$ cat src/rtl/knn_pkg.sv
// Shared types and defaults for the k-NN training-sample feeder.
package knn_pkg;

  localparam int KNN_M            = 2;
  localparam int KNN_N            = 3;
  localparam int KNN_W            = 16;
  localparam int KNN_MAX_ELEMENTS = 32;
  localparam int KNN_TYPE_W       = 3;
  localparam int KNN_SAMPLE_W     = KNN_W * KNN_M * KNN_N;
  localparam int KNN_AW           = $clog2(KNN_MAX_ELEMENTS);

  typedef enum logic [1:0] {
    ST_IDLE    = 2'd0,
    ST_ARMED   = 2'd1,
    ST_READ    = 2'd2,
    ST_PRESENT = 2'd3
  } state_e;

  // A pass needs at least one sample and cannot exceed the memory depth.
  function automatic logic num_in_range(input logic [31:0] n, input logic [31:0] max_n);
    return (n != 32'd0) && (n <= max_n);
  endfunction

endpackage

$ cat src/rtl/knn_sample_ram.sv
// Single-port-read / single-port-write synchronous sample memory, read-first on collision.
module knn_sample_ram
  import knn_pkg::*;
#(
  parameter int DEPTH = KNN_MAX_ELEMENTS,
  parameter int WIDTH = KNN_SAMPLE_W + KNN_TYPE_W,
  localparam int AW   = $clog2(DEPTH)
) (
  input  logic             clk,
  input  logic             we,
  input  logic [AW-1:0]    waddr,
  input  logic [WIDTH-1:0] wdata,
  input  logic             re,
  input  logic [AW-1:0]    raddr,
  output logic [WIDTH-1:0] rdata
);

  logic [WIDTH-1:0] mem_r [DEPTH];
  logic [WIDTH-1:0] rdata_r;

  // Storage and registered read; the read sees the pre-write contents.
  always_ff @(posedge clk) begin
    if (we) begin
      mem_r[waddr] <= wdata;
    end
    if (re) begin
      rdata_r <= mem_r[raddr];
    end
  end

  assign rdata = rdata_r;

endmodule

$ cat src/rtl/knn_training_feeder.sv
// Serves stored training samples, one per data_request, to the distance calculator.
// Optional build macro KNN_FEEDER_WRAP_EN: passes repeat continuously instead of ending in IDLE.
module knn_training_feeder
  import knn_pkg::*;
#(
  parameter int M            = KNN_M,
  parameter int N            = KNN_N,
  parameter int W            = KNN_W,
  parameter int MAX_ELEMENTS = KNN_MAX_ELEMENTS,
  parameter int TYPE_W       = KNN_TYPE_W,
  localparam int AW          = $clog2(MAX_ELEMENTS),
  localparam int SAMPLE_W    = W * M * N
) (
  input  logic                clk,
  input  logic                rst,
  input  logic                wr_en,
  input  logic [AW-1:0]       wr_addr,
  input  logic [SAMPLE_W-1:0] wr_data,
  input  logic [TYPE_W-1:0]   wr_type,
  input  logic                in_wr_en,
  input  logic [SAMPLE_W-1:0] in_data,
  input  logic [AW:0]         num_elements,
  input  logic                start,
  input  logic                data_request,
  output logic [SAMPLE_W-1:0] training_data,
  output logic [TYPE_W-1:0]   training_data_type,
  output logic [SAMPLE_W-1:0] input_data,
  output logic                read_done,
  output logic [AW-1:0]       sample_index,
  output logic                pass_done,
  output logic                busy,
  output logic                cfg_err
);

  state_e                     state_r;
  logic [AW-1:0]              index_r;
  logic [AW:0]                num_r;
  logic                       pending_r;
  logic                       cfg_err_r;
  logic                       read_done_r;
  logic                       pass_done_r;
  logic [SAMPLE_W-1:0]        training_data_r;
  logic [TYPE_W-1:0]          type_r;
  logic [AW-1:0]              sample_index_r;
  logic [SAMPLE_W-1:0]        input_data_r;

  logic [AW:0]                idx_inc_s;
  logic                       last_s;
  logic                       issue_s;
  logic [AW-1:0]              rd_addr_s;
  logic                       num_ok_s;
  logic [SAMPLE_W+TYPE_W-1:0] ram_q_s;

  assign idx_inc_s = {1'b0, index_r} + {{AW{1'b0}}, 1'b1};
  assign last_s    = (idx_inc_s == num_r);
  assign num_ok_s  = num_in_range(32'(num_elements), 32'(MAX_ELEMENTS));

  // Read issue: from ARMED on a request, or straight out of PRESENT when one is queued.
  always_comb begin
    issue_s   = 1'b0;
    rd_addr_s = index_r;
    case (state_r)
      ST_ARMED: begin
        issue_s   = data_request | pending_r;
        rd_addr_s = index_r;
      end
      ST_PRESENT: begin
        issue_s   = pending_r & ~last_s;
        rd_addr_s = idx_inc_s[AW-1:0];
      end
      default: begin
        issue_s   = 1'b0;
        rd_addr_s = index_r;
      end
    endcase
  end

  knn_sample_ram #(
    .DEPTH (MAX_ELEMENTS),
    .WIDTH (SAMPLE_W + TYPE_W)
  ) u_ram (
    .clk   (clk),
    .we    (wr_en),
    .waddr (wr_addr),
    .wdata ({wr_data, wr_type}),
    .re    (issue_s),
    .raddr (rd_addr_s),
    .rdata (ram_q_s)
  );

  // Input-sample holding register, loadable in any state.
  always_ff @(posedge clk or negedge rst) begin
    if (!rst) begin
      input_data_r <= '0;
    end else if (in_wr_en) begin
      input_data_r <= in_data;
    end else begin
      input_data_r <= input_data_r;
    end
  end

  // Fetch FSM with index counter, one-deep request queue and registered outputs.
  always_ff @(posedge clk or negedge rst) begin
    if (!rst) begin
      state_r         <= ST_IDLE;
      index_r         <= '0;
      num_r           <= '0;
      pending_r       <= 1'b0;
      cfg_err_r       <= 1'b0;
      read_done_r     <= 1'b0;
      pass_done_r     <= 1'b0;
      training_data_r <= '0;
      type_r          <= '0;
      sample_index_r  <= '0;
    end else if (start) begin
      // start overrides whatever is in flight, so an aborted read never completes
      read_done_r <= 1'b0;
      pass_done_r <= 1'b0;
      pending_r   <= 1'b0;
      index_r     <= '0;
      if (num_ok_s) begin
        state_r   <= ST_ARMED;
        cfg_err_r <= 1'b0;
        num_r     <= num_elements;
      end else begin
        state_r   <= ST_IDLE;
        cfg_err_r <= 1'b1;
      end
    end else begin
      read_done_r <= 1'b0;
      pass_done_r <= 1'b0;
      case (state_r)
        ST_IDLE: begin
          state_r <= ST_IDLE;
        end
        ST_ARMED: begin
          if (issue_s) begin
            state_r   <= ST_READ;
            pending_r <= 1'b0;
          end
        end
        ST_READ: begin
          training_data_r <= ram_q_s[SAMPLE_W+TYPE_W-1:TYPE_W];
          type_r          <= ram_q_s[TYPE_W-1:0];
          sample_index_r  <= index_r;
          read_done_r     <= 1'b1;
          pass_done_r     <= last_s;
          pending_r       <= pending_r | data_request;
          state_r         <= ST_PRESENT;
        end
        ST_PRESENT: begin
          if (last_s) begin
`ifdef KNN_FEEDER_WRAP_EN
            index_r   <= '0;
            state_r   <= ST_ARMED;
            pending_r <= pending_r | data_request;
`else
            state_r   <= ST_IDLE;
            pending_r <= 1'b0;
`endif
          end else begin
            index_r <= idx_inc_s[AW-1:0];
            if (pending_r) begin
              state_r   <= ST_READ;
              pending_r <= 1'b0;
            end else begin
              state_r   <= ST_ARMED;
              pending_r <= data_request;
            end
          end
        end
        default: begin
          state_r <= ST_IDLE;
        end
      endcase
    end
  end

  assign training_data      = training_data_r;
  assign training_data_type = type_r;
  assign input_data         = input_data_r;
  assign read_done          = read_done_r;
  assign sample_index       = sample_index_r;
  assign pass_done          = pass_done_r;
  assign busy               = (state_r != ST_IDLE);
  assign cfg_err            = cfg_err_r;

endmodule

$ cat config.mk
export PLATFORM = asap7
export DESIGN_NAME = knn_training_feeder
export DESIGN_NICKNAME = d
export VERILOG_FILES = /design/src/rtl/knn_pkg.sv /design/src/rtl/knn_sample_ram.sv /design/src/rtl/knn_training_feeder.sv
export SDC_FILE = /design/constraint.sdc
export NUM_CORES = 2
export LEC_CHECK = 0
export BUFFER_PORTS_ARGS = -buffer_cell BUFx2_ASAP7_75t_R
export CORE_ASPECT_RATIO = 1.25
export CORE_MARGIN = 1
export CORE_UTILIZATION = 40
export CORNER = BC
export CTS_BUF_LIST = BUFx4_ASAP7_75t_R BUFx8_ASAP7_75t_R BUFx16f_ASAP7_75t_R
export DETAILED_ROUTE_END_ITERATION = 16
export PLACE_DENSITY = 0.55
export REMOVE_ABC_BUFFERS = 1
export SYNTH_ARGS = -nofsm -noshare
export SYNTH_HDL_FRONTEND = slang
export SYNTH_SLANG_ARGS = --single-unit
$ cat constraint.sdc
# times in ps, capacitances in fF
create_clock -name clk -period 825 [get_ports clk]
set_input_delay 123.75 -clock clk [delete_from_list [all_inputs] [get_ports clk]]
set_output_delay 123.75 -clock clk [all_outputs]
set_load 1 [all_outputs]
# Word-level counts from Yosys, hierarchy flattened
# Memory sizes are Yosys's and may differ from the RTL's. A register that Yosys moved wholly into a read port is not among the register bits.
# Cells that the tools add are included.
[totals]
reg_bits = 217
ramBits = 3168
in_bits = 212
output_inout_bits = 204
word_cells = 57
memories = 1
[op_classes]
addsub = 1
magnitude_cmp = 1
eq_ne = 6
n_mux = 23
bitwise_logic = 4
reduce_logical = 10
[mem_list]
columns = ["name", "depth", "width", "rd", "rd_clocked_by_memory_dff", "wr", "line_no", "text"]
rows = [
  ["u_ram.mem_r", 32, 99, 1, 1, 1, "knn_sample_ram.sv:18", "logic [WIDTH-1:0] mem_r [DEPTH];"],
]
[ops]
columns = ["operator", "n"]
rows = [
  ["5-bit two-way mux", 4],
  ["1-bit two-way mux", 12],
  ["2-bit two-way mux", 4],
  ["2-bit case mux with 4 select lines", 1],
  ["2-bit AND reduction", 4],
  ["5-bit by 1-bit adder with 6-bit output (second input constant)", 1],
  ["6-bit equality test", 1],
  ["6-bit less-or-equal comparator (second input constant)", 1],
  ["6-bit nonzero test", 1],
  ["2-bit equality test (second input constant)", 2],
  ["2-bit nonzero test", 2],
  ["4-bit nonzero test", 1],
  ["3-bit != test (second input constant)", 1],
  ["1-bit case mux with 3 select lines", 1],
  ["2-bit by 1-bit equality test with 1-bit output (second input constant)", 1],
  ["2-bit logical NOT", 1],
  ["2-bit != test (second input constant)", 1],
  ["1-bit NOT", 2],
  ["1-bit case mux with 2 select lines", 1],
  ["1-bit bitwise AND", 1],
  ["1-bit logical AND", 1],
  ["1-bit OR", 1],
]

# Logic depth before layout (Yosys ltp)
[depth]
word_depth = 8
depth_mapped = 13
depth_no_buf = 7

# Cells and area by module
# From an unflattened synthesis, not the netlist that was laid out.
[unflattened]
cells_unflattened = 17436
area_unflattened_um2 = 2268.284
[by_module_without_submodules]
columns = ["module", "n_inst", "cells_each", "area_per_inst_um2", "seq_area_each_um2"]
rows = [
  ["knn_sample_ram", 1, 16449, 2126.960, 952.657],
  ["knn_training_feeder", 1, 987, 141.324, 82.260],
]

# Worst setup path after synthesis
# No wires, ideal clock.
[synth_timing]
path_type = "input to register"
from = "input port wr_addr[4]"
to = "memory u_ram.mem_r[10][81] (netlist name)"
setup_time_ps = 7.8
arrival_ps = 295.5
slack_ps = 521.7
stages = 9
path_buffers = 4
path_cell_list = "BUFx2 INVx1 AND3x1 AND2x2 BUFx2 BUFx2 BUFx2 NOR2x1 AO21x1"
[synth_lines]
columns = ["item", "line_no", "text"]
rows = [
  ["start, declared", "knn_training_feeder.sv:17", "input logic [AW-1:0] wr_addr,"],
  ["end, declared", "knn_sample_ram.sv:18", ""],
]
# No word-level cell before the write port.

# Worst setup path in the final report
[layout_timing]
from = "register index_r[0]"
to = "register u_ram.rdata_r[94] (netlist: u_ram.rdata[94]) (read register of u_ram.mem_r)"
[layout_between]
elab_chain_cells = 5
[layout_rtl]
columns = ["item", "line_no", "text"]
rows = [
  ["start, declared", "knn_training_feeder.sv:36", "logic [AW-1:0] index_r;"],
  ["start signal, assigned", "knn_training_feeder.sv:162", "index_r <= idx_inc_s[AW-1:0];"],
  ["5-bit by 1-bit adder with 6-bit output", "knn_training_feeder.sv:54", "assign idx_inc_s = {1'b0, index_r} + {{AW{1'b0}}, 1'b1};"],
  ["6-bit equality test", "knn_training_feeder.sv:55", "assign last_s = (idx_inc_s == num_r);"],
  ["1-bit NOT", "knn_training_feeder.sv:68", "issue_s = pending_r & ~last_s;"],
  ["1-bit bitwise AND", "knn_training_feeder.sv:68", ""],
  ["1-bit case mux with 2 select lines", "knn_training_feeder.sv:62", "case (state_r)"],
  ["end, declared", "knn_sample_ram.sv:19", "logic [WIDTH-1:0] rdata_r;"],
]
# Several ways; a longest one is shown, not always the timed one.
# A chain may end at the register's enable or synchronous reset.

==> impl_metrics.tcl <==
set metrics [dict create \
    grt_use_total_pct 12.7 \
    fillers 31700 \
    fin_area_mm2 0.00268 \
    crit_top_cell "OR3x1" \
    syn-cell-area_mm2 0.00264 \
    cp.buffers_inverters 1 \
    finalHoldViolations 0 \
    crit_family "simple AND/OR/NAND/NOR gates" \
    net-switching-power_uw 6700 \
    hpwl_mm 42.4 \
    register_area_mm2 0.00103 \
    coreArea_mm2 0.00656 \
    dr.pass1.iters 7 \
    fin_nets 20400 \
    fin_crit_sh_pct 76.0 \
    period_minus_slack_ps 627 \
    grt_pass1_wl_mm 107 \
    cts_made_buffers 186 \
    async_flop_share_pct 6.23 \
    cp.arrival_ps 721 \
    crit_type "flop to flop" \
    seq_power_share_pct 47.1 \
    ys.flop_type "DFFHQNx1" \
    drv_slew 174 \
    cts_tree "built" \
    combPwrFrac_pct 30.8 \
    worstSetupStartpointType "flop" \
    rows 335 \
    rsz0062_at_grt "false" \
    cts_htree_levels 4 \
    clkSinkCount 3484 \
    cts_setup_buffers 0 \
    num_vias 193000 \
    hold_ws_ps 37.7 \
    gr-total-overflow 0 \
    worst_pin_slew_ps 516 \
    slowest_delay_ps 109 \
    cp_max_fo 95 \
    end_kind "flop" \
    pre_cts_ws_ps 278 \
    synth.avg_cell_area_um2 0.125 \
    antenna_cells 0 \
    yosys_register_bits 3484 \
    required_ps 919 \
    drive_gt1_share_pct 17.9 \
    clk_path_buf_depth 4 \
    routed_wl_mm 77.0 \
    ys_seq_area_share_pct 39.2 \
    failed_checks "max-slew violations" \
    clk_latency_ps 105 \
    status "finished, violations left" \
    viasPerCell 9.02 \
    fin_ws_ps 198 \
    grt_pass1_vias 161000 \
    postPlaceCellArea_mm2 0.00259 \
    die_y_um 92.8 \
    setup_viol 0 \
    ir_drop_uv 2960 \
    synth_warnings 1 \
    maxSlewHeadroom_pct -61.1 \
    crit_slowest_cell "DFFASRHQNx1" \
    io_buffers 415 \
    io_pins 416 \
    remaining_drc_errors 0 \
    maxCapViolCount 0 \
    synthCells 21100 \
    power.internal_uw 15600 \
    post-place-cells 20900 \
    switching_share_pct 30.0 \
    drtIter0Drc 4890 \
    root_buffer "BUFx16f" \
    ant_nets 0 \
    multi_input_area_mm2 0.00138 \
    hp-class "primary input to flop" \
    die_x_um 74.6 \
    wl_per_cell_um 3.60 \
    p_leak_uw 1.56 \
    die_area_mm2 0.00693 \
    power_density_mw_per_mm2 8350 \
    r2r_slack_ps 198 \
    synth.distinct_cells 44 \
    start_util_pct 40.2 \
    fin_cells 21400 \
    path_clk_slew_ps 14 \
    gp_congestion 0.566 \
    path_cells "OR4x2 > XNOR2x2 > BUFx6f > OR3x1 > AND3x1 > OR3x1 > OA211x2 > OA31x2" \
    grt_max_degree 144 \
    fin_skew_ps 12.3 \
    fmaxAchievable_mhz 1600 \
    power.share.clock_pct 22.1 \
    area_delta_synth_final_pct 1.41 \
]
## logic make-up (layout without fill, tap and decap cells)
| group | after synthesis | count (layout) | synth area share (%) |
|---|---|---|---|
| XOR/XNOR | 15 | 15 | 0.0912 |
| AO/OA/AOI/OAI | 7328 | 7328 | 30.1 |
| AND/OR/NAND/NOR | 6554 | 6554 | 21.9 |
| flip-flops | 3484 | 3484 | 39.2 |
| buffers and inverters | 3765 | 2755 | 8.73 |
| other | 1 | 217 | 0.00166 |
## worst paths after layout
kind / depth (start not counted) / from / endpoint
max: 8 / index_r[0] / u_ram.rdata[94]
min: 2 / num_elements[4] / num_r[4]
max reg2reg: 8 / index_r[0] / u_ram.rdata[94]
min reg2reg: 1 / u_ram.rdata[58] / u_ram.rdata[58]
max in group asynchronous: 4 / rst / training_data[83]
min in group asynchronous: 2 / rst / training_data[71]
## timing repair
action                    CTS  global route
resized for setup           0             0
hold endpoints to repair  111             0
hold buffers               98             0
## worst register-to-register path, stage by stage (launching register included)
cell         delay [ps]
DFFASRHQNx1         109
OR4x2                83
XNOR2x2              53
BUFx6f              159
OR3x1               129
AND3x1               14
OR3x1                23
OA211x2              30
OA31x2               18
## layer usage
| metal | wire length [um] | GRT usage (%) |
|---|---|---|
| M4 | 6810 | 2.24 |
| M6 | 2 | 0 |
| M3 | 37900 | 26.9 |
| M7 | 0 | 0 |
| M5 | 1270 | 1.40 |
| M2 | 31000 | 30.8 |
## cells in the final DEF, fill, tap and decap left out, types with 230 or more instances in the layout
master / count
NOR2x1: 3302
DFFHQNx1: 3267
INVx1: 1548
OR3x1: 600
OA21x2: 279
AO21x1: 3694
AND3x1: 726
OAI21x1: 230
OA211x2: 1754
BUFx2: 511
AO221x1: 389
NAND2x1: 1538
AO22x1: 502
## stage by stage
stage               setup TNS (ps)  total power, uW  util [%]
finish                           0            22300      40.8
global route                     0            23000      40.8
CTS                              0            22300      40.7
detailed placement               0            17500      39.4
global placement                 0            17500      39.4
floorplan                 -1975700            18700         -
## cells in the mapped netlist (230+ instances only)
cell | count | share of area, %
AO22x1 | 502 | 2.5
DFFHQNx1 | 3267 | 36
OR3x1 | 601 | 2.0
OA211x2 | 1754 | 7.8
OA21x2 | 279 | 1.1
AO21x1 | 3695 | 12
INVx1 | 1550 | 2.6
OAI21x1 | 230 | 1.0
AO221x1 | 389 | 2.1
AND3x1 | 726 | 2.4
NOR2x1 | 3305 | 11
NAND2x1 | 1541 | 5.1
BUFx2 | 2158 | 6.0
## state kept, by name, summed over array words and instances, names as in the netlist
signal              cells
num_r                   6
state_r                 2
input_data             96
sample_index            5
u_ram.mem_r          3168
training_data          96
training_data_type      3
index_r                 5
cfg_err                 1
pass_done               1
read_done               1
pending_r               1
u_ram.rdata            99
## area by class of cell
cell class                 instances  share of cell area, %
inverter                        1551                   2.54
sequential                      3484                   38.7
multi-input combinational      13900                   51.4
tie                              217                  0.355
clock buffer                     256                   2.72
clock inverter                    75                  0.263
tap                             1007                   1.10
timing repair buffer             873                   2.90
## power by group through the flow
stage	sequential, uW	combinational, uW	clock, uW
after floorplan	10600	8090	0
after global placement	10700	6750	0
after detailed placement	10700	6780	0
after CTS	10500	6820	4980
after global routing	10600	7180	5150
final	10500	6870	4940
No activity file was read; power rests on OpenSTA's default activity.
